### config.mk
export PLATFORM = ihp-sg13g2
export DESIGN_NAME = multicycle_ctrl_flat
export DESIGN_NICKNAME = d
export VERILOG_FILES = /design/src/rtl/mcu_pkg.sv /design/src/rtl/multicycle_ctrl_if.sv /design/src/rtl/mcu_out_decode.sv /design/src/rtl/multicycle_ctrl.sv /design/src/flat_wrapper.sv
export SDC_FILE = /design/constraint.sdc
export NUM_CORES = 1
export LEC_CHECK = 0
export ABC_AREA = 0
export BUFFER_PORTS_ARGS = -buffer_cell sg13g2_buf_2
export CORE_ASPECT_RATIO = 1.25
export CORE_MARGIN = 30
export CORE_UTILIZATION = 46
export CTS_CLUSTER_SIZE = 7
export DETAILED_ROUTE_END_ITERATION = 8
export GPL_TIMING_DRIVEN = 0
export HOLD_SLACK_MARGIN = 0.1
export PLACE_DENSITY = 0.72
export SYNTH_ARGS = -nofsm -noshare
export SYNTH_HDL_FRONTEND = slang
export SYNTH_SLANG_ARGS = --single-unit
### constraint.sdc
create_clock -name clk -period 2.5 [get_ports clk]
set_clock_uncertainty 0.15 [all_clocks]
set_input_delay 0.25 -clock clk [delete_from_list [all_inputs] [get_ports clk]]
set_output_delay 0.25 -clock clk [all_outputs]
set_load 0.005 [all_outputs]
### src/rtl/mcu_pkg.sv
// mcu_pkg: states, opcodes, control encodings and dispatch for multicycle_ctrl (MCU_JAL_EN adds JAL)
package mcu_pkg;
   typedef enum logic [3:0] {
      S_FETCH, S_DECODE, S_EXEC_R, S_EXEC_I, S_WB_R, S_WB_I, S_MEM_ADDR,
      S_MEM_RD, S_MEM_WR, S_WB_MEM, S_BRANCH, S_JUMP, S_FAULT
   } state_t;
   localparam logic [5:0] OP_RR = 6'b000000, OP_REGIMM = 6'b000001, OP_J = 6'b000010, OP_JAL = 6'b000011;
   localparam logic [5:0] OP_BEQ = 6'b000100, OP_BNE = 6'b000101, OP_BLEZ = 6'b000110, OP_BGTZ = 6'b000111;
   localparam logic [5:0] OP_ADDI = 6'b001000, OP_ADDIU = 6'b001001, OP_SLTI = 6'b001010, OP_SLTIU = 6'b001011;
   localparam logic [5:0] OP_ANDI = 6'b001100, OP_ORI = 6'b001101, OP_XORI = 6'b001110, OP_LUI = 6'b001111;
   localparam logic [5:0] OP_LW = 6'b100011, OP_SW = 6'b101011;
   localparam logic [3:0] ALU_ADD = 4'd0, ALU_SUB = 4'd1, ALU_RTYPE = 4'd2, ALU_AND = 4'd3, ALU_OR = 4'd4;
   localparam logic [3:0] ALU_XOR = 4'd5, ALU_SLT = 4'd6, ALU_SLTU = 4'd7, ALU_ADDU = 4'd8;
   localparam logic [1:0] SRCB_RT = 2'd0, SRCB_FOUR = 2'd1, SRCB_IMM = 2'd2, SRCB_IMM_SH = 2'd3;
   localparam logic [1:0] PC_ALU = 2'd0, PC_ALUOUT = 2'd1, PC_JUMP = 2'd2;
   typedef struct packed {
      logic       pc_wr;
      logic       ir_wr;
      logic       iord;
      logic       mem_rd;
      logic       mem_wr;
      logic       reg_wr;
      logic       reg_dst;
      logic       mem_to_reg;
      logic       alu_src_a;
      logic [1:0] alu_src_b;
      logic [3:0] alu_op;
      logic [1:0] pc_src;
      logic       branch;
      logic       sigext_high;
      logic       link;
      logic       fault;
   } ctrl_t;
   // S_FETCH doubles as the "undecodable" marker
   function automatic state_t dispatch(input logic [5:0] op);
      case (op)
         OP_RR: return S_EXEC_R;
         OP_LW, OP_SW: return S_MEM_ADDR;
         OP_BEQ, OP_BNE, OP_BLEZ, OP_BGTZ, OP_REGIMM: return S_BRANCH;
         OP_J: return S_JUMP;
`ifdef MCU_JAL_EN
         OP_JAL: return S_JUMP;
`endif
         OP_ADDI, OP_ADDIU, OP_ANDI, OP_ORI, OP_XORI, OP_SLTI, OP_SLTIU, OP_LUI: return S_EXEC_I;
         default: return S_FETCH;
      endcase
   endfunction
   function automatic logic [3:0] alu_imm(input logic [5:0] op);
      case (op)
         OP_ADDIU: return ALU_ADDU;
         OP_ANDI: return ALU_AND;
         OP_ORI: return ALU_OR;
         OP_XORI: return ALU_XOR;
         OP_SLTI: return ALU_SLT;
         OP_SLTIU: return ALU_SLTU;
         default: return ALU_ADD;
      endcase
   endfunction
endpackage

### src/rtl/multicycle_ctrl_if.sv
// multicycle_ctrl_if: opcode/memory handshake and datapath control bundle of multicycle_ctrl
interface multicycle_ctrl_if #(parameter int ALUOP_W = 4);
   logic [5:0]         op_code;
   logic               mem_ready;
   logic               pc_wr, ir_wr, iord, mem_rd, mem_wr, reg_wr, reg_dst, mem_to_reg, alu_src_a;
   logic [1:0]         alu_src_b;
   logic [ALUOP_W-1:0] alu_op;
   logic [1:0]         pc_src;
   logic               branch, sigext_high, link, illegal, fault;
   logic [3:0]         state;
   modport master (
      input  op_code, mem_ready,
      output pc_wr, ir_wr, iord, mem_rd, mem_wr, reg_wr, reg_dst, mem_to_reg, alu_src_a,
             alu_src_b, alu_op, pc_src, branch, sigext_high, link, illegal, fault, state
   );
   modport slave (
      output op_code, mem_ready,
      input  pc_wr, ir_wr, iord, mem_rd, mem_wr, reg_wr, reg_dst, mem_to_reg, alu_src_a,
             alu_src_b, alu_op, pc_src, branch, sigext_high, link, illegal, fault, state
   );
endinterface

### src/rtl/mcu_out_decode.sv
// mcu_out_decode: combinational control word from state, latched opcode and mem_ready (MCU_JAL_EN adds link)
module mcu_out_decode
   import mcu_pkg::*;
(
   input  state_t     state,
   input  logic [5:0] op,
   input  logic       mem_ready,
   output ctrl_t      ctrl
);
   always_comb begin
      ctrl = '0;
      case (state)
         S_FETCH: begin
            ctrl.mem_rd = 1'b1;
            ctrl.alu_src_b = SRCB_FOUR;
            ctrl.ir_wr = mem_ready;
            ctrl.pc_wr = mem_ready;
         end
         S_DECODE: ctrl.alu_src_b = SRCB_IMM_SH;
         S_EXEC_R: begin
            ctrl.alu_src_a = 1'b1;
            ctrl.alu_op = ALU_RTYPE;
         end
         S_EXEC_I: begin
            ctrl.alu_src_a = 1'b1;
            ctrl.alu_src_b = SRCB_IMM;
            ctrl.alu_op = alu_imm(op);
            ctrl.sigext_high = op == OP_LUI;
         end
         S_WB_R: begin
            ctrl.reg_wr = 1'b1;
            ctrl.reg_dst = 1'b1;
         end
         S_WB_I: begin
            ctrl.reg_wr = 1'b1;
            ctrl.alu_op = alu_imm(op);
            ctrl.sigext_high = op == OP_LUI;
         end
         S_MEM_ADDR: begin
            ctrl.alu_src_a = 1'b1;
            ctrl.alu_src_b = SRCB_IMM;
         end
         S_MEM_RD: begin
            ctrl.mem_rd = 1'b1;
            ctrl.iord = 1'b1;
         end
         S_MEM_WR: begin
            ctrl.mem_wr = 1'b1;
            ctrl.iord = 1'b1;
         end
         S_WB_MEM: begin
            ctrl.reg_wr = 1'b1;
            ctrl.mem_to_reg = 1'b1;
         end
         S_BRANCH: begin
            ctrl.alu_src_a = 1'b1;
            ctrl.alu_op = ALU_SUB;
            ctrl.branch = 1'b1;
            ctrl.pc_src = PC_ALUOUT;
         end
         S_JUMP: begin
            ctrl.pc_wr = 1'b1;
            ctrl.pc_src = PC_JUMP;
`ifdef MCU_JAL_EN
            ctrl.reg_wr = op == OP_JAL;
            ctrl.link = op == OP_JAL;
`endif
         end
         S_FAULT: ctrl.fault = 1'b1;
         default: ;
      endcase
   end
endmodule

### src/rtl/multicycle_ctrl.sv
// multicycle_ctrl: multi-cycle MIPS main control FSM with bounded memory wait (MCU_JAL_EN enables JAL)
module multicycle_ctrl
   import mcu_pkg::*;
#(
   parameter int ALUOP_W     = 4,
   parameter int MEM_TIMEOUT = 255
) (
   input logic clk,
   input logic rst_n,
   multicycle_ctrl_if.master bus
);
   state_t      state_q, state_d;
   logic [5:0]  op_q;
   logic [15:0] cnt_q;
   logic        illegal_q, mem_st, timeout;
   ctrl_t       ctrl, ctrl_g;
   assign mem_st = state_q inside {S_FETCH, S_MEM_RD, S_MEM_WR};
   // the cycle that would push the count to the limit without ready is the fault cycle
   assign timeout = mem_st && !bus.mem_ready && cnt_q == 16'(MEM_TIMEOUT - 1);
   always_ff @(posedge clk) begin
      if (!rst_n) begin
         state_q <= S_FETCH;
         cnt_q <= '0;
         illegal_q <= 1'b0;
      end else begin
         state_q <= state_d;
         cnt_q <= (mem_st && !bus.mem_ready) ? cnt_q + 16'd1 : '0;
         if (state_q == S_DECODE) op_q <= bus.op_code;
         if (state_q == S_DECODE && dispatch(bus.op_code) == S_FETCH) illegal_q <= 1'b1;
      end
   end
   always_comb begin
      state_d = S_FETCH;
      case (state_q)
         S_FETCH: state_d = bus.mem_ready ? S_DECODE : timeout ? S_FAULT : S_FETCH;
         S_DECODE: state_d = dispatch(bus.op_code);
         S_EXEC_R: state_d = S_WB_R;
         S_EXEC_I: state_d = S_WB_I;
         S_MEM_ADDR: state_d = op_q == OP_LW ? S_MEM_RD : S_MEM_WR;
         S_MEM_RD: state_d = bus.mem_ready ? S_WB_MEM : timeout ? S_FAULT : S_MEM_RD;
         S_MEM_WR: state_d = bus.mem_ready ? S_FETCH : timeout ? S_FAULT : S_MEM_WR;
         S_FAULT: state_d = S_FAULT;
         default: state_d = S_FETCH;
      endcase
   end
   mcu_out_decode u_dec (
      .state(state_q),
      .op(op_q),
      .mem_ready(bus.mem_ready),
      .ctrl(ctrl)
   );
   assign ctrl_g = rst_n ? ctrl : '0;
   assign bus.pc_wr = ctrl_g.pc_wr;
   assign bus.ir_wr = ctrl_g.ir_wr;
   assign bus.iord = ctrl_g.iord;
   assign bus.mem_rd = ctrl_g.mem_rd;
   assign bus.mem_wr = ctrl_g.mem_wr;
   assign bus.reg_wr = ctrl_g.reg_wr;
   assign bus.reg_dst = ctrl_g.reg_dst;
   assign bus.mem_to_reg = ctrl_g.mem_to_reg;
   assign bus.alu_src_a = ctrl_g.alu_src_a;
   assign bus.alu_src_b = ctrl_g.alu_src_b;
   assign bus.alu_op = ALUOP_W'(ctrl_g.alu_op);
   assign bus.pc_src = ctrl_g.pc_src;
   assign bus.branch = ctrl_g.branch;
   assign bus.sigext_high = ctrl_g.sigext_high;
   assign bus.link = ctrl_g.link;
   assign bus.fault = ctrl_g.fault;
   assign bus.illegal = rst_n & illegal_q;
   assign bus.state = state_q;
endmodule

### src/flat_wrapper.sv
// flat-port wrapper written by rule: the top's interface ports become plain ports
module multicycle_ctrl_flat import mcu_pkg::*;
#(
   parameter int ALUOP_W     = 4,
   parameter int MEM_TIMEOUT = 255
)
  (clk, rst_n, bus_op_code, bus_mem_ready, bus_pc_wr, bus_ir_wr, bus_iord, bus_mem_rd, bus_mem_wr, bus_reg_wr, bus_reg_dst, bus_mem_to_reg, bus_alu_src_a, bus_alu_src_b, bus_alu_op, bus_pc_src, bus_branch, bus_sigext_high, bus_link, bus_illegal, bus_fault, bus_state);
  multicycle_ctrl_if #(.ALUOP_W(ALUOP_W)) bus_i ();
  input logic clk;
  input logic rst_n;
  input wire logic [$bits(bus_i.op_code)-1:0] bus_op_code;
  input wire logic [$bits(bus_i.mem_ready)-1:0] bus_mem_ready;
  output wire logic [$bits(bus_i.pc_wr)-1:0] bus_pc_wr;
  output wire logic [$bits(bus_i.ir_wr)-1:0] bus_ir_wr;
  output wire logic [$bits(bus_i.iord)-1:0] bus_iord;
  output wire logic [$bits(bus_i.mem_rd)-1:0] bus_mem_rd;
  output wire logic [$bits(bus_i.mem_wr)-1:0] bus_mem_wr;
  output wire logic [$bits(bus_i.reg_wr)-1:0] bus_reg_wr;
  output wire logic [$bits(bus_i.reg_dst)-1:0] bus_reg_dst;
  output wire logic [$bits(bus_i.mem_to_reg)-1:0] bus_mem_to_reg;
  output wire logic [$bits(bus_i.alu_src_a)-1:0] bus_alu_src_a;
  output wire logic [$bits(bus_i.alu_src_b)-1:0] bus_alu_src_b;
  output wire logic [$bits(bus_i.alu_op)-1:0] bus_alu_op;
  output wire logic [$bits(bus_i.pc_src)-1:0] bus_pc_src;
  output wire logic [$bits(bus_i.branch)-1:0] bus_branch;
  output wire logic [$bits(bus_i.sigext_high)-1:0] bus_sigext_high;
  output wire logic [$bits(bus_i.link)-1:0] bus_link;
  output wire logic [$bits(bus_i.illegal)-1:0] bus_illegal;
  output wire logic [$bits(bus_i.fault)-1:0] bus_fault;
  output wire logic [$bits(bus_i.state)-1:0] bus_state;
  assign bus_i.op_code = bus_op_code;
  assign bus_i.mem_ready = bus_mem_ready;
  assign bus_pc_wr = bus_i.pc_wr;
  assign bus_ir_wr = bus_i.ir_wr;
  assign bus_iord = bus_i.iord;
  assign bus_mem_rd = bus_i.mem_rd;
  assign bus_mem_wr = bus_i.mem_wr;
  assign bus_reg_wr = bus_i.reg_wr;
  assign bus_reg_dst = bus_i.reg_dst;
  assign bus_mem_to_reg = bus_i.mem_to_reg;
  assign bus_alu_src_a = bus_i.alu_src_a;
  assign bus_alu_src_b = bus_i.alu_src_b;
  assign bus_alu_op = bus_i.alu_op;
  assign bus_pc_src = bus_i.pc_src;
  assign bus_branch = bus_i.branch;
  assign bus_sigext_high = bus_i.sigext_high;
  assign bus_link = bus_i.link;
  assign bus_illegal = bus_i.illegal;
  assign bus_fault = bus_i.fault;
  assign bus_state = bus_i.state;
  multicycle_ctrl #(.ALUOP_W(ALUOP_W), .MEM_TIMEOUT(MEM_TIMEOUT)) u_core (.clk(clk), .rst_n(rst_n), .bus(bus_i));
endmodule
### ihp-sg13g2_excerpts/config.mk
# Some lines of ihp-sg13g2/config.mk
# The design's config.mk overrides what is set with ?=.
export DONT_USE_CELLS += \
sg13g2_lgcp_1 \
sg13g2_sighold \
sg13g2_slgcp_1 \
sg13g2_dfrbp_2
export IO_PLACER_V ?= Metal2
export IO_PLACER_H ?= Metal3
export CORE_MARGIN ?= 17.5
export PLACE_DENSITY ?= 0.65
export MIN_ROUTING_LAYER    ?= Metal2
export MAX_ROUTING_LAYER    ?= Metal5
### ihp-sg13g2_excerpts/tech.lef
# Some lines of ihp-sg13g2/lef/sg13g2_tech.lef
LAYER Metal2
  TYPE ROUTING ;
  DIRECTION VERTICAL ;
  PITCH 0.48 ;
  WIDTH 0.20 ;
END Metal2
LAYER Metal3
  TYPE ROUTING ;
  DIRECTION HORIZONTAL ;
  PITCH 0.42 ;
  WIDTH 0.20 ;
END Metal3
LAYER Metal4
  TYPE ROUTING ;
  DIRECTION VERTICAL ;
  PITCH 0.48 ;
  WIDTH 0.20 ;
END Metal4
LAYER Metal5
  TYPE ROUTING ;
  DIRECTION HORIZONTAL ;
  PITCH 0.42 ;
  WIDTH 0.20 ;
END Metal5
# Some lines of ihp-sg13g2/lef/sg13g2_stdcell.lef
SITE CoreSite
  CLASS CORE ;
  SIZE 0.48 BY 3.78 ;
END CoreSite
### ihp-sg13g2_excerpts/setRC.tcl
# Some lines of ihp-sg13g2/setRC.tcl
# Resistance in kohm and capacitance in pF, per um of wire. Final timing uses extracted values instead.
set_layer_rc -layer Metal2 -resistance 2.53519E-03 -capacitance 1.69121E-04
set_layer_rc -layer Metal3 -resistance 1.54329E-03 -capacitance 1.82832E-04
set_layer_rc -layer Metal4 -resistance 6.31424E-04 -capacitance 1.66454E-04
set_layer_rc -layer Metal5 -resistance 6.84051E-04 -capacitance 8.57431E-05
set_wire_rc -signal -resistance 2.07259E-03 -capacitance 1.73072E-04
set_wire_rc -clock -resistance 2.48603E-03 -capacitance 1.44812E-04
### ihp-sg13g2_excerpts/cells.lib
/* Parts of the Liberty data used for synthesis and timing (excerpt, values as in the source).
   Cells: for some kinds of gate, the type with the most instances after synthesis (run 1). Some
   cells of the worst setup path after synthesis (run 1) are included. Some of that path's arcs have
   their delay table, with only the index points near the path's slews and loads. Of an arc's
   conditions, only those that set its delay on the path are kept. The other tables are samples, cut
   to their first index points. Everything else is left out. */
/* ihp-sg13g2/lib/sg13g2_stdcell_typ_1p20V_25C.lib */
library (sg13g2_stdcell_typ_1p20V_25C) {
  delay_model : table_lookup;
  capacitive_load_unit (1,pf);
  leakage_power_unit : "1pW";
  time_unit : "1ns";
  voltage_unit : "1V";
  input_threshold_pct_fall : 50;
  input_threshold_pct_rise : 50;
  nom_temperature : 25;
  nom_voltage : 1.2;
  output_threshold_pct_fall : 50;
  output_threshold_pct_rise : 50;
  slew_lower_threshold_pct_fall : 20;
  slew_lower_threshold_pct_rise : 20;
  slew_upper_threshold_pct_fall : 80;
  slew_upper_threshold_pct_rise : 80;
  operating_conditions (sg13g2_stdcell_typ_1p20V_25C) {
    process : 1;
    temperature : 25;
    voltage : 1.2;
  }
  power_lut_template (POWER_7x7ds1) {
    variable_1 : input_transition_time;
    variable_2 : total_output_net_capacitance;
  }
  lu_table_template (TIMING_DELAY_7x7ds1) {
    variable_1 : input_net_transition;
    variable_2 : total_output_net_capacitance;
  }
  power_lut_template (passive_POWER_7x1ds1) {
    variable_1 : input_transition_time;
  }
  cell (sg13g2_dfrbpq_1) {
    area : 48.9888;
    cell_leakage_power : 510.516;
    pin (Q) {
      direction : "output";
      function : "IQ";
      timing () {
        related_pin : "CLK";
        timing_sense : non_unate;
        timing_type : rising_edge;
        cell_rise (TIMING_DELAY_7x7ds1) {
          index_1 ("0.0186, 0.0966");
          index_2 ("0.001, 0.0234");
          values ( \
            "0.156312, 0.221556", \
            "0.193883, 0.259702" \
          );
        }
      }
    }
    pin (CLK) {
      direction : "input";
      capacitance : 0.00276968;
      internal_power () {
        rise_power (passive_POWER_7x1ds1) {
          index_1 ("0.0186, 0.0966");
          values ( \
            "0.0110468, 0.0106605" \
          );
        }
      }
    }
    pin (D) {
      direction : "input";
      capacitance : 0.00141962;
    }
    pin (RESET_B) {
      direction : "input";
      capacitance : 0.00508666;
    }
    ff (IQ,IQN) {
      clear : "RESET_B'";
      clocked_on : "CLK";
      next_state : "D";
    }
  }
  cell (sg13g2_nand2_1) {
    area : 7.2576;
    cell_leakage_power : 81.2456;
    pin (Y) {
      direction : "output";
      function : "!(A*B)";
    }
    pin (A) {
      direction : "input";
      capacitance : 0.00288593;
    }
    pin (B) {
      direction : "input";
      capacitance : 0.00297812;
    }
  }
  cell (sg13g2_nand3_1) {
    area : 9.072;
    pin (Y) {
      direction : "output";
      function : "!(A*B*C)";
      timing () {
        related_pin : "C";
        timing_sense : negative_unate;
        timing_type : combinational;
        cell_fall (TIMING_DELAY_7x7ds1) {
          index_1 ("0.174, 0.3294");
          index_2 ("0.001, 0.0234");
          values ( \
            "0.099889, 0.250183", \
            "0.123249, 0.295429" \
          );
        }
      }
    }
    pin (A) {
      direction : "input";
      capacitance : 0.00287977;
    }
    pin (B) {
      direction : "input";
      capacitance : 0.00300949;
    }
    pin (C) {
      direction : "input";
      capacitance : 0.00297917;
    }
  }
  cell (sg13g2_nand4_1) {
    area : 10.8864;
    pin (Y) {
      direction : "output";
      function : "!(A*B*C*D)";
      timing () {
        related_pin : "A";
        timing_sense : negative_unate;
        timing_type : combinational;
        cell_fall (TIMING_DELAY_7x7ds1) {
          index_1 ("0.0186, 0.0966, 0.174");
          index_2 ("0.0234, 0.039");
          values ( \
            "0.23621, 0.358715", \
            "0.269501, 0.392465", \
            "0.302745, 0.426483" \
          );
        }
      }
    }
    pin (A) {
      direction : "input";
      capacitance : 0.00287103;
    }
    pin (B) {
      direction : "input";
      capacitance : 0.00301034;
    }
    pin (C) {
      direction : "input";
      capacitance : 0.00302907;
    }
    pin (D) {
      direction : "input";
      capacitance : 0.00299934;
    }
  }
  cell (sg13g2_nor2_1) {
    area : 7.2576;
    cell_leakage_power : 82.9235;
    pin (Y) {
      direction : "output";
      function : "!(A+B)";
      internal_power () {
        related_pin : "B";
        rise_power (POWER_7x7ds1) {
          index_1 ("0.0186, 0.0966, 0.174");
          index_2 ("0.001, 0.0234, 0.039");
          values ( \
            "0.00214703, 0.00254861, 0.00255102", \
            "0.00206685, 0.00230515, 0.00233929", \
            "0.00221496, 0.00228389, 0.00230219" \
          );
        }
      }
    }
    pin (A) {
      direction : "input";
      capacitance : 0.00304068;
    }
    pin (B) {
      direction : "input";
      capacitance : 0.00291906;
    }
  }
  cell (sg13g2_nor2_2) {
    area : 10.8864;
    pin (Y) {
      direction : "output";
      function : "!(A+B)";
      timing () {
        related_pin : "B";
        timing_sense : negative_unate;
        timing_type : combinational;
        cell_rise (TIMING_DELAY_7x7ds1) {
          index_1 ("0.0186, 0.0966, 0.174");
          index_2 ("0.001, 0.0234, 0.039");
          values ( \
            "0.0310609, 0.0993172, 0.144975", \
            "0.0515849, 0.133242, 0.179925", \
            "0.062146, 0.161613, 0.212425" \
          );
        }
      }
    }
    pin (A) {
      direction : "input";
      capacitance : 0.00580332;
    }
    pin (B) {
      direction : "input";
      capacitance : 0.00560432;
    }
  }
  cell (sg13g2_nor4_2) {
    area : 21.7728;
    pin (Y) {
      direction : "output";
      function : "!(A+B+C+D)";
      timing () {
        related_pin : "C";
        timing_sense : negative_unate;
        timing_type : combinational;
        cell_rise (TIMING_DELAY_7x7ds1) {
          index_1 ("0.174, 0.3294");
          index_2 ("0.001, 0.0468");
          values ( \
            "0.13108, 0.416917", \
            "0.153907, 0.466131" \
          );
        }
      }
    }
    pin (A) {
      direction : "input";
      capacitance : 0.00575888;
    }
    pin (B) {
      direction : "input";
      capacitance : 0.00571716;
    }
    pin (C) {
      direction : "input";
      capacitance : 0.00567206;
    }
    pin (D) {
      direction : "input";
      capacitance : 0.00553397;
    }
  }
  cell (sg13g2_xor2_1) {
    area : 14.5152;
    pin (X) {
      direction : "output";
      function : "(A^B)";
      timing () {
        related_pin : "B";
        timing_sense : positive_unate;
        timing_type : combinational;
        when : "!A";
        cell_fall (TIMING_DELAY_7x7ds1) {
          index_1 ("0.0186, 0.0966");
          index_2 ("0.001, 0.0234");
          values ( \
            "0.0809645, 0.141876", \
            "0.112178, 0.174534" \
          );
        }
      }
    }
    pin (A) {
      direction : "input";
      capacitance : 0.00574527;
    }
    pin (B) {
      direction : "input";
      capacitance : 0.00513561;
    }
  }
}
# [Word-level counts from Yosys, hierarchy flattened]
# Memories as Yosys holds them, arrays and structs flattened.
# Index checks and enable logic that the tools add are counted.
[word_totals] ff_bits=27 rom_bits=512 in_bits=9 output_inout_bits=26 word_cells=70 mem_count=2
[classes] addsub=1 n_eq_ne=21 n_mux=26 bitwise_logic=1 reduce_logical=15
[memory_table] name="(no name shown)" words=64 word_bits=4 read_ports=1 rd_ports_with_merged_regs=0 wr=0 line="mcu_pkg.sv:36" source="case (op)"
[memory_table] name="(no name shown)" words=64 word_bits=4 read_ports=1 rd_ports_with_merged_regs=0 wr=0 line="mcu_pkg.sv:36"
[ops] cell="6-bit by 4-bit equality test with 1-bit output (second input constant)" count=7
[ops] cell="4-bit one-hot mux with 8 select lines" count=1
[ops] cell="4-bit two-way mux" count=7
[ops] cell="4-bit one-hot mux with 6 select lines" count=1
[ops] cell="21-bit two-way mux" count=1
[ops] cell="4-bit equality test (second input constant)" count=5
[ops] cell="16-bit by 1-bit adder with 16-bit output (second input constant)" count=1
[ops] cell="16-bit by 8-bit equality test with 1-bit output (second input constant)" count=1
[ops] cell="4-bit by 3-bit equality test with 1-bit output (second input constant)" count=4
[ops] cell="4-bit one-hot mux with 3 select lines" count=1
[ops] cell="1-bit two-way mux" count=11
[ops] cell="4-bit by 2-bit equality test with 1-bit output (second input constant)" count=2
[ops] cell="4-bit logical NOT" count=2
[ops] cell="2-bit OR reduction" count=4
[ops] cell="6-bit equality test (second input constant)" count=1
[ops] cell="2-bit one-hot mux with 3 select lines" count=1
[ops] cell="4-bit by 1-bit equality test with 1-bit output (second input constant)" count=1
[ops] cell="2-bit one-hot mux with 2 select lines" count=1
[ops] cell="2-bit AND reduction" count=2
[ops] cell="4-bit OR reduction" count=1
[ops] cell="1-bit logical AND" count=3
[ops] cell="3-bit two-way mux" count=1
[ops] cell="3-bit nonzero test" count=1
[ops] cell="3-bit OR reduction" count=1
[ops] cell="3 further kinds" count=3

# [Depth between registers and ports, before layout]
# Gate-level depths: netlist (run 1).
[logic_depth] depth_word=7 depth_mapped=7

# [Hierarchy]
# A second synthesis (run 1) with hierarchy kept.
[unflattened] cells_unflattened=252 hier_area_um2=3536.2
[by_module_without_submodules] mod="multicycle_ctrl" instances=1 cells_per_inst=189 area_each_um2=2908.4 seq_area_each_um2=1322.7
[by_module_without_submodules] mod="mcu_out_decode" instances=1 cells_per_inst=63 area_each_um2=627.7 seq_area_each_um2=0.0

# [Least setup slack after synthesis (run 1)]
# Ideal clock, no wire load.
[synth_path] path_kind="reg-to-reg" startpoint="register u_core.cnt_q[0]" endpoint="register u_core.cnt_q[15]" setup_time_ns=0.120 arrival_time_ns=0.989 required_ns=2.230 setup_slack_ns=1.241 path_stages_with_launch=6 n_path_buf=0 path_cell_list="dfrbpq_1 -> nand4_1 -> nor4_2 -> nand3_1 -> xor2_1 -> nor2_2"
[synth_via] elab_chain_cells=1
[synth_rtl] item="start, declared" line="multicycle_ctrl.sv:14" source="logic [15:0] cnt_q;"
[synth_rtl] item="start signal, assigned" line="multicycle_ctrl.sv:27" source="cnt_q <= (mem_st && !bus.mem_ready) ? cnt_q + 16'd1 : '0;"
[synth_rtl] item="16-bit by 1-bit adder with 16-bit output" line="multicycle_ctrl.sv:27"
# No other way between the ends.
# A chain may end at the register's enable or synchronous reset.

# [Worst setup path in the final report (run 1)]
[layout_path] startpoint="register u_core.state_q[3], in the netlist u_core.bus.state[3]" endpoint="output bus_sigext_high"
[layout_via] elab_chain_cells=4 word_cells_on_any_way=5 classes_between="eq/ne: 2; mux: 2; reduce/logical: 1"
[layout_rtl] item="start, declared" line="multicycle_ctrl.sv:12" source="state_t state_q, state_d;"
[layout_rtl] item="start signal, assigned" line="multicycle_ctrl.sv:26" source="state_q <= state_d;"
[layout_rtl] item="4-bit by 3-bit equality test with 1-bit output or 4-bit by 2-bit equality test with 1-bit output (tied branches)" line="mcu_out_decode.sv:12" source="case (state)"
[layout_rtl] item="2-bit OR reduction (no line) (*)"
[layout_rtl] item="1-bit two-way mux (*)"
[layout_rtl] item="21-bit two-way mux (*)" line="multicycle_ctrl.sv:52" source="assign ctrl_g = rst_n ? ctrl : '0;"
[layout_rtl] item="end, declared" line="flat_wrapper.sv:26" source="output wire logic [$bits(bus_i.sigext_high)-1:0] bus_sigext_high;"
# Every way passes the cells marked *; elsewhere a longest branch is shown, timed or not.

# [Cells and area after synthesis (run 1), for the excerpt's cell types]
[synth_cells_by_type] cell_type="nor2_1" count=30 area_um2=217.7
[synth_cells_by_type] cell_type="dfrbpq_1" count=27 area_um2=1322.7
[synth_cells_by_type] cell_type="nand2_1" count=20 area_um2=145.2
[synth_cells_by_type] cell_type="xor2_1" count=8 area_um2=116.1
[synth_cells_by_type] cell_type="nand4_1" count=5 area_um2=54.4
[synth_cells_by_type] cell_type="nand3_1" count=5 area_um2=45.4
[synth_cells_by_type] cell_type="nor2_2" count=2 area_um2=21.8
[synth_cells_by_type] cell_type="nor4_2" count=1 area_um2=21.8
[synth_cells_by_type] cell_type="other types (25)" count=117 area_um2=1168.4
[synth_cells_by_type] cell_type="all cells" count=215 area_um2=3113.4

# [Slew, load and delay along the worst setup path after synthesis (run 1)]
# Ideal clock, no wire load.
[synth_path_start] path_kind="reg-to-reg" launch_clock_arrival_ns=0.0000
[synth_path_arcs] cell_type="dfrbpq_1" arc="CLK to Q" edges="rise to rise" input_transition_ns=0.0000 fanout=6 load_cap_pF=0.0204 cell_delay_ns=0.2038
[synth_path_arcs] cell_type="nand4_1" arc="A to Y" edges="rise to fall" input_transition_ns=0.0917 fanout=6 load_cap_pF=0.0246 cell_delay_ns=0.2771
[synth_path_arcs] cell_type="nor4_2" arc="C to Y" edges="fall to rise" input_transition_ns=0.2971 fanout=3 load_cap_pF=0.0113 cell_delay_ns=0.2182
[synth_path_arcs] cell_type="nand3_1" arc="C to Y" edges="rise to fall" input_transition_ns=0.1837 fanout=1 load_cap_pF=0.0050 cell_delay_ns=0.1288
[synth_path_arcs] cell_type="xor2_1" arc="B to X" edges="fall to fall" input_transition_ns=0.0788 fanout=1 load_cap_pF=0.0055 cell_delay_ns=0.1174
[synth_path_arcs] cell_type="nor2_2" arc="B to Y" edges="fall to rise" input_transition_ns=0.0621 fanout=1 load_cap_pF=0.0014 cell_delay_ns=0.0439
[synth_path_end] arrival_time_ns=0.9892 required_ns=2.2302 setup_slack_ns=1.2410

==> results.cfg, run 1 <==
[timing]
tightest_slew_ps = 397
fin_crit_sh_pct = 71.0
report.final.slew_viol_count = 0
period_minus_slack_ps = 1770
rsz0062_at_grt = no
max_freq_ghz = 0.564
whs_ps = 115
slew_headroom_pct = 84.2
drv_fanout = 0
setup_tns_ps = 0
setup_viol = 0
hold_violations = 0

[placed_design]
hpwl_um = 5080
placed_cell_area_um2 = 3650
dp.cells = 281
gp_congestion = 0.545
io_buffers = 32

[die]
core_area_um2 = 6620
dieHeight_um = 152
boundaryPins = 35
taps = 0
start_util_pct = 47.0
die_area_um2 = 20300
num_rows = 24
die_w_um = 134

[outcome]
status = complete, no violations

[cells_and_area]
final_cell_mix = buf_2 (38), nor2_1 (30), dfrbpq_1 (27), tiehi (27), nand2_1 (20)
nets = 298
fillers = 384
finalNonFillerCells = 288
final_common_cell = buf_2
n_antenna_cell = 0
final_area_um2 = 3740
drive_above_1_share_pct = 17.0
syn_to_final_growth_pct = 20.3

[routing]
ant_nets = 0
metal2_length_um = 3480
vias = 1583
drc = 0
routed_wl_um = 6180
wl_metal3_um = 2570
vias_per_cell = 5.50
drtIter0Drc = 101
drt_first_pass_iters = 4
wl_metal4_um = 132
drt-wirelength-per-cell_um = 21.5

[clock_tree]
clock-sinks = 27
htreeDepth = 2
insertion_delay_ps = 200
cts-root-buf = buf_4
cts_buffers = 5
tritoncts = built
cts_buffer_depth = 2
path_clk_slew_ps = 50

[critical_path]
rrSetupSlack_ps = 850
end_kind = primary output
worstSetupPathType = reg -> out
critical_path_required_ps = 2100
crit_fanout = 8
cp-start-kind = register
cp.arrival_ps = 1370

[flow_run]
maxCapViolations = 0

[global_route]
grt_max_degree = 9
grt_pass1_wl_um = 9530
grt_overflow_total = 0
track_usage_pct = 4.17
grt_antenna_before_repair = 0
grt_pass1_vias = 1516

[synthesis]
yosys_register_bits = 27
syn_avg_cell_area_um2 = 14.5
ys_warn_count = 1
synth_cell_types = 33
synth_cells = 215
ys_seq_area_share_pct = 42.5
synth_area_um2 = 3110

[pwr]
power.density_nw_per_um2 = 242
p_leak_nw = 193
power_w = 0.000907
irDropWorstVdd_v = 0.00210

[hold_path]
min_path_type = in -> reg
-- flip-flops by register name (all words and copies together) (netlist names) --
| name | cells |
|---|---|
| u_core.bus.state | 4 |
| u_core.illegal_q | 1 |
| u_core.cnt_q | 16 |
| u_core.op_q | 6 |
-- critical path, stage by stage, from the launching register on --
cell and delay (ps):
dfrbpq_1 180, buf_2 80, buf_1 140, inv_1 130
nand2_1 150, or4_1 290, nor3_1 120, buf_2 100
-- layout make-up --
| type | instances | area (um2) | area share (%) |
|---|---|---|---|
| Clock inverter | 1 | 5.44 | 0.145 |
| Multi-Input combinational cell | 163 | 1610 | 43.1 |
| Tie cell | 28 | 203 | 5.43 |
| Buffer | 11 | 98.0 | 2.62 |
| Sequential cell | 27 | 1320 | 35.3 |
| Timing Repair Buffer | 41 | 365 | 9.74 |
| Clock buffer | 5 | 72.6 | 1.94 |
| Inverter | 12 | 65.3 | 1.74 |
-- worst paths after layout --
kind                                           from               end  depth (start not counted)
worst min-delay path                 bus_op_code[0]    u_core.op_q[0]                          2
worst min register to register     u_core.illegal_q  u_core.illegal_q                          2
worst max register to register  u_core.bus.state[3]  u_core.cnt_q[11]                          9
worst max-delay path            u_core.bus.state[3]   bus_sigext_high                          7
-- cell families after synthesis --
family	count (synthesis)	share of synthesized area, %
and+or+nand+nor	113	32.2
DFF	27	42.5
AOI/OAI and AO/OA	28	8.91
buffers and inverters	23	5.24
xor gates and xnor gates	18	8.39
muxes	4	2.33
other	2	0.466
-- power by group --
part           switching (W)  total (W)  internal (W)
clock network      0.0000890   0.000164     0.0000752
logic              0.0000577   0.000104     0.0000463
registers          0.0000173   0.000639      0.000621
-- synth_stat cells (all sizes together) --
cell type | number | area share (%)
a21o | 1 | 0.41
tiehi | 1 | 0.23
dfrbpq | 27 | 42
nor2 | 32 | 7.7
mux2 | 4 | 2.3
and3 | 1 | 0.41
or2 | 3 | 0.87
nand4 | 5 | 1.7
o21ai | 10 | 2.9
or4 | 1 | 0.47
nand2b | 8 | 2.3
nor4 | 9 | 3.5
xor2 | 8 | 3.7
xnor2 | 10 | 4.7
a221oi | 3 | 1.4
nor3 | 15 | 4.6
and4 | 1 | 0.47
nand3 | 5 | 1.5
nor2b | 7 | 2.0
nand2 | 21 | 5.0
a21oi | 12 | 3.5
a22oi | 2 | 0.70
inv | 12 | 2.1
tielo | 1 | 0.23
and2 | 4 | 1.2
buf | 11 | 3.1
nand3b | 1 | 0.41
-- metal layers --
metal	vias to the layer above	share of wire, %	track usage [%]
Metal1	867	-	-
Metal2	695	56	11.5
Metal3	21	42	5.77
Metal4	0	2.1	0
Metal5	-	0	0
-- repair_timing --
action / CTS / global route
setup buffers: 0 / 0
hold endpoints to repair: 1 / 0
hold buffers: 1 / 0
endpoints found under the setup margin: 0 / 0
gates resized for setup: 0 / 0
-- through the flow --
| step | utilization [%] | worst slack, ps |
|---|---|---|
| 3_3_place_gp | 54.3 | 1070 |
| 4_1_cts | 56.6 | 716 |
| 5_1_grt | 56.6 | 618 |
| 6_report | 56.6 | 726 |
| 3_5_place_dp | 55.2 | 859 |
| 2_1_floorplan | - | 1240 |
Power figures use the tool's default switching activity.
==> inputs of run 2 (changes only) <==
ABC_AREA = 1   (was 0)
clock period = 1.75 ns   (was 2.5 ns; I/O delays follow)
==> run 2 against run 1 <==
  * Clock power up 46%
  * First-iteration DRC count up 38%
  * Combinational power up 44%
  * Flip-flop and latch count unchanged
  * Critical path type is now reg -> reg
  * Largest cell class unchanged
  * Largest power group unchanged
  * Highest routed layer is now Metal5
==> results.cfg, run 2 <==
[critical_path]
rrSetupSlack_ps = 130
cp.arrival_ps = 1530
crit_slowest_cell = dfrbpq_1
worstSetupPathType = reg -> reg
path_buf_inv = 6
crit_fanout = 8
end_kind = register
cp_slowest_stage_delay_ps = 200
r2r-start = u_core.bus.state[0]
cp-start-kind = register
ff2ff_path_depth = 12
worstSetupPathDepth = 12
critical_path_required_ps = 1660
cp_top_family = simple AND/OR/NAND/NOR gates
worst_r2r_endpoint = u_core.cnt_q[3]
path_common_cell = nor2_2
path_cells = buf_8 > buf_2 > nand2_1 > nor2_2 > nor2_2 > a21oi_1 > inv_1 > nor2_2 > inv_2 > buf_8 > buf_2 > nor3_1

[cells_and_area]
final_cell_mix = inv_1 (43), nand2_1 (41), nor2_1 (36), buf_2 (36)
final_area_um2 = 3850
largest_reg_flops = 16
top_register = u_core.cnt_q
n_antenna_cell = 0
fillers = 385
syn_to_final_growth_pct = 23.7
nets = 334
finalNonFillerCells = 324
final_common_cell = inv_1
drive_above_1_share_pct = 18.5

[clock_tree]
cts-root-buf = buf_4
cts_buffer_depth = 2
path_clk_slew_ps = 50
htreeDepth = 2
clock-sinks = 27
cts_buffers = 5
insertion_delay_ps = 200
tritoncts = built

[timing]
period_minus_slack_ps = 1620
tightest_slew_ps = 261
report.final.slew_viol_count = 0
setup_viol = 0
whs_ps = 148
hold_violations = 0
rsz0062_at_grt = no
fin_crit_sh_pct = 92.4
max_freq_ghz = 0.619
setup_tns_ps = 0
slew_headroom_pct = 89.6
drv_fanout = 0

[synthesis]
synth.largest_area_cell = dfrbpq_1
synth_cells = 247
yosys_register_bits = 27
ys_warn_count = 1
ys_seq_area_share_pct = 42.5
syn_avg_cell_area_um2 = 12.6
synthTopCellsByArea = dfrbpq_1 (43%), nand2_1 (9.6%), nor2_1 (8.4%), inv_1 (7.3%), a21oi_1 (5.5%)
synth_cell_types = 25
synth_top_flop_cell = dfrbpq_1
synth_area_um2 = 3110
synth_top_cells_by_count = inv_1 (42), nand2_1 (41), nor2_1 (36), dfrbpq_1 (27)
synth_most_common_cell = inv_1
yosysTopAreaCellShare_pct = 42.5

[die]
die_w_um = 134
boundaryPins = 35
die_area_um2 = 20300
dieHeight_um = 152
start_util_pct = 47.0
core_area_um2 = 6620
taps = 0
num_rows = 24

[routing]
vias = 1675
drt-wirelength-per-cell_um = 18.8
routed_wl_um = 6100
drc = 0
ant_nets = 0
drtIter0Drc = 139
drt_first_pass_iters = 4
vias_per_cell = 5.17

[hold_path]
hold-path-endpoint = u_core.cnt_q[0]
hp-start = u_core.cnt_q[0]
worstHoldPathCells = 1
min_path_type = reg -> reg

[pwr]
power_w = 0.00130
power.density_nw_per_um2 = 337
p_leak_nw = 186
irDropWorstVdd_v = 0.00204

[global_route]
track_usage_pct = 4.08
grt_overflow_total = 0
grt_antenna_before_repair = 0
grt_pass1_wl_um = 9480
grt_pass1_vias = 1631
grt_max_degree = 9

[outcome]
status = complete, no violations

[placed_design]
io_buffers = 33
gp_congestion = 0.540
placed_cell_area_um2 = 3630
dp.cells = 310
hpwl_um = 4980

[flow_run]
maxCapViolations = 0
## run 2: changes by cell type in the layout (fill, tap and decap cells not counted), moves of 5 or more
| cell | delta |
|---|---|
| a21oi_1 | +7 |
| buf_1 | -8 |
| dlygate4sd3_1 | +7 |
| inv_1 | +30 |
| nand2_1 | +21 |
| nor2_1 | +6 |
| nor2b_1 | -6 |
| nor3_2 | +5 |
| nor4_1 | -6 |
| xnor2_1 | -10 |
| xor2_1 | -8 |
## run 2: worst register-to-register path: stages (launching register included)
cell and delay, ps:
dfrbpq_1 200, buf_8 80, buf_2 120, nand2_1 110
nor2_2 130, nor2_2 80, a21oi_1 80, inv_1 60
nor2_2 110, inv_2 70, buf_8 80, buf_2 110
nor3_1 100
## run 2: worst max-delay path by stage
stage,end,from,slack [ps]
after detailed placement,u_core.cnt_q[3],u_core.bus.state[0],50
after floorplan,u_core.cnt_q[4],u_core.bus.state[3],550
after global routing,bus_alu_op[3],u_core.bus.state[3],20
final,u_core.cnt_q[3],u_core.bus.state[0],130
after CTS,u_core.cnt_q[3],u_core.bus.state[0],30
after global placement,u_core.cnt_q[3],u_core.bus.state[3],350
## run 2: layer usage
layer	vias up	GRT usage, %	wire (um)
Metal1	929	-	-
Metal3	40	5.91	2430
Metal2	704	10.9	3470
Metal5	-	0	20
Metal4	2	0	180
## run 2: what timing repair did
action / CTS / global route
resized for setup: 0 / 4
hold endpoints to repair: 8 / 0
setup buffers: 0 / 0
hold buffers: 8 / 0
setup endpoints to repair: 0 / 11
## run 2: final cells by class
type / count / area [um2] / share of cell area [%]
multi-input combinational: 167 / 1450 / 37.7
sequential: 27 / 1320 / 34.4
timing repair buffer: 45 / 464 / 12.1
inverter: 46 / 261 / 6.79
tie: 28 / 203 / 5.28
clock buffer: 5 / 72.6 / 1.89
buffer: 5 / 68.9 / 1.79
clock inverter: 1 / 5.44 / 0.141
## run 2: power by group
group	internal [W]	total, W	switching [W]
registers	0.000884	0.000907	0.0000238
logic	0.0000633	0.000150	0.0000862
clock network	0.000107	0.000239	0.000131
## run 2: kinds of logic (layout without fill, tap and decap cells)
| kind of cell | after synthesis | count (layout) | share of synthesized area (%) |
|---|---|---|---|
| buffers and inverters | 51 | 102 | 10.6 |
| other | 2 | 28 | 0.466 |
| DFF | 27 | 27 | 42.5 |
| AOI/OAI and AO/OA | 32 | 32 | 9.33 |
| and+or+nand+nor | 135 | 135 | 37.1 |
## run 2: metrics by stage
stage                     worst slack, ps  utilization [%]
after detailed placement             54.8             54.8
final                                 134             58.2
after global routing                 18.3             58.2
after floorplan                       545                -
after global placement                353             54.4
after CTS                            25.3             58.0
==> inputs of run 3 (changes only) <==
SETUP_SLACK_MARGIN = 0.15   (was not set)
==> run 3 against run 2 <==
  * Core utilization up 0.96 points
  * Die area unchanged
  * Wire length up 1.6%
  * Non-clock buffer count up 5
  * Largest cell class unchanged
  * Highest routed layer is now Metal4
  * Global-route usage about the same
  * Fmax up 6.1%
  * Critical path depth up 1
==> results.cfg, run 3 (synthesis results as in run 2) <==
[timing]
period_minus_slack_ps = 1520
rsz0062_at_grt = no
tightest_slew_ps = 259
whs_ps = 148
max_freq_ghz = 0.656
hold_violations = 0
setup_tns_ps = 0
report.final.slew_viol_count = 0
slew_headroom_pct = 89.7
drv_fanout = 0
fin_crit_sh_pct = 87.1
setup_viol = 0

[die]
dieHeight_um = 152
num_rows = 24
core_area_um2 = 6620
taps = 0
die_w_um = 134
boundaryPins = 35
start_util_pct = 47.0
die_area_um2 = 20300

[critical_path]
path_common_cell = nor2_2
end_kind = register
crit_fanout = 8
startpoint = u_core.bus.state[0]
r2r-start = u_core.bus.state[0]
cp.arrival_ps = 1440
crit_slowest_cell = dfrbpq_1
path_buf_inv = 7
critical_path_required_ps = 1660
cp_slowest_stage_delay_ps = 200
worstSetupPathType = reg -> reg
path_cells = buf_8 > buf_2 > inv_2 > nand2_2 > nor2_2 > nor2_2 > a21oi_1 > inv_1 > nor2_2 > inv_2 > buf_8 > buf_4 > nor3_1
cp_top_family = buffers and inverters
cp-start-kind = register

[flow_run]
maxCapViolations = 0

[global_route]
use_metal4_pct = 0
grt_util_metal2_pct = 11.0
grt_pass1_wl_um = 9560
grt_max_degree = 9
metal3_usage_pct = 5.92
grt.busiest_layer = Metal2
track_usage_pct = 4.11
grt_overflow_total = 0
grt_antenna_before_repair = 0
grt_pass1_vias = 1645

[placed_design]
hpwl_um = 4980
gp_congestion = 0.540
io_buffers = 33

[routing]
drtIter0Drc = 169
vias_per_cell = 5.26
drc = 0
routed_wl_um = 6200
drt-wirelength-per-cell_um = 18.9
drt_first_pass_iters = 4
vias = 1730
ant_nets = 0

[cells_and_area]
largest_reg_flops = 16
syn_to_final_growth_pct = 25.8
top_register = u_core.cnt_q
fillers = 385
nets = 339
drive_above_1_share_pct = 20.1
final_cell_mix = inv_1 (41), nand2_1 (40), nor2_1 (34), buf_2 (34), tiehi (27)
final_common_cell = inv_1
n_antenna_cell = 0

[outcome]
status = complete, no violations

[pwr]
p_sw_share_pct = 18.8
power.share.clock_pct = 18.4
combPwrFrac_pct = 11.8
internal_power_w = 0.00106
irDropWorstVdd_v = 0.00213
power.density_nw_per_um2 = 332
sequentialPowerShare_pct = 69.8
p_leak_nw = 183
p_sw_w = 0.000244

[clock_tree]
cts_buffer_depth = 2
insertion_delay_ps = 200
htreeDepth = 2
clock-sinks = 27
path_clk_slew_ps = 50
tritoncts = built
cts_buffers = 5
cts-root-buf = buf_4

[hold_path]
hp-start = u_core.cnt_q[0]
min_path_type = reg -> reg
-- run 3: cell count changes in the layout (fill, tap and decap cells not counted), sizes merged --
| cell | previous run | this run |
|---|---|---|
| buf | 47 | 52 |
-- run 3: layout make-up --
class	instances	area, um2	area share [%]
Buffer	5	68.9	1.76
Clock buffer	5	72.6	1.85
Clock inverter	1	5.44	0.139
Inverter	46	265	6.77
Multi-Input combinational cell	167	1470	37.6
Sequential cell	27	1320	33.8
Tie cell	28	203	5.19
Timing Repair Buffer	50	504	12.9
-- run 3: final timing paths --
path / to / slack, ps / cells after the start
min: u_core.cnt_q[0] / 150 / 1
max reg2reg: u_core.cnt_q[3] / 230 / 13
max: u_core.cnt_q[3] / 230 / 13
min reg2reg: u_core.cnt_q[0] / 150 / 1
-- run 3: power groups by stage --
| stage | logic (W) | registers [W] | clock network, W |
|---|---|---|---|
| detailed placement | 0.000136 | 0.000919 | 0 |
| finish | 0.000153 | 0.000908 | 0.000240 |
| global placement | 0.000132 | 0.000918 | 0 |
| CTS | 0.000149 | 0.000907 | 0.000249 |
| floorplan | 0.0000962 | 0.000912 | 0 |
| global route | 0.000175 | 0.000910 | 0.000264 |
-- run 3: worst register-to-register path, delay by kind of cell, from the launching register on --
kind	cells	stage delay [ps]
AO/OA/AOI/OAI	1	90
AND/OR/NAND/NOR	5	430
buffers and inverters	7	540
flip-flops	1	200
-- run 3: repair_timing --
item                                    4_1_cts  5_1_grt
pin swaps                                     2        2
endpoints found under the setup margin        8       14
hold buffers                                  8        0
hold endpoints to repair                      8        0
setup buffers                                 1        4
gates resized for setup                       2        9
-- run 3: layer usage --
layer | part of all wire (%) | routed length (um) | vias to the layer above
Metal2 | 57 | 3510 | 741
Metal1 | - | - | 939
Metal4 | 3.4 | 212 | 0
Metal5 | 0 | 0 | -
Metal3 | 40 | 2480 | 50
-- run 3: through the flow --
| step | cell area [um2] | cells | setup WS [ps] | util, % | total power [W] |
|---|---|---|---|---|---|
| floorplan | 3300 | 273 | 545 | - | 0.00101 |
| global placement | 3600 | 306 | 353 | 54.4 | 0.00105 |
| detailed placement | 3630 | 310 | 54.8 | 54.8 | 0.00106 |
| CTS | 3850 | 325 | 178 | 58.1 | 0.00131 |
| global route | 3910 | 329 | 140 | 59.1 | 0.00135 |
| finish | 3910 | 329 | 226 | 59.1 | 0.00130 |
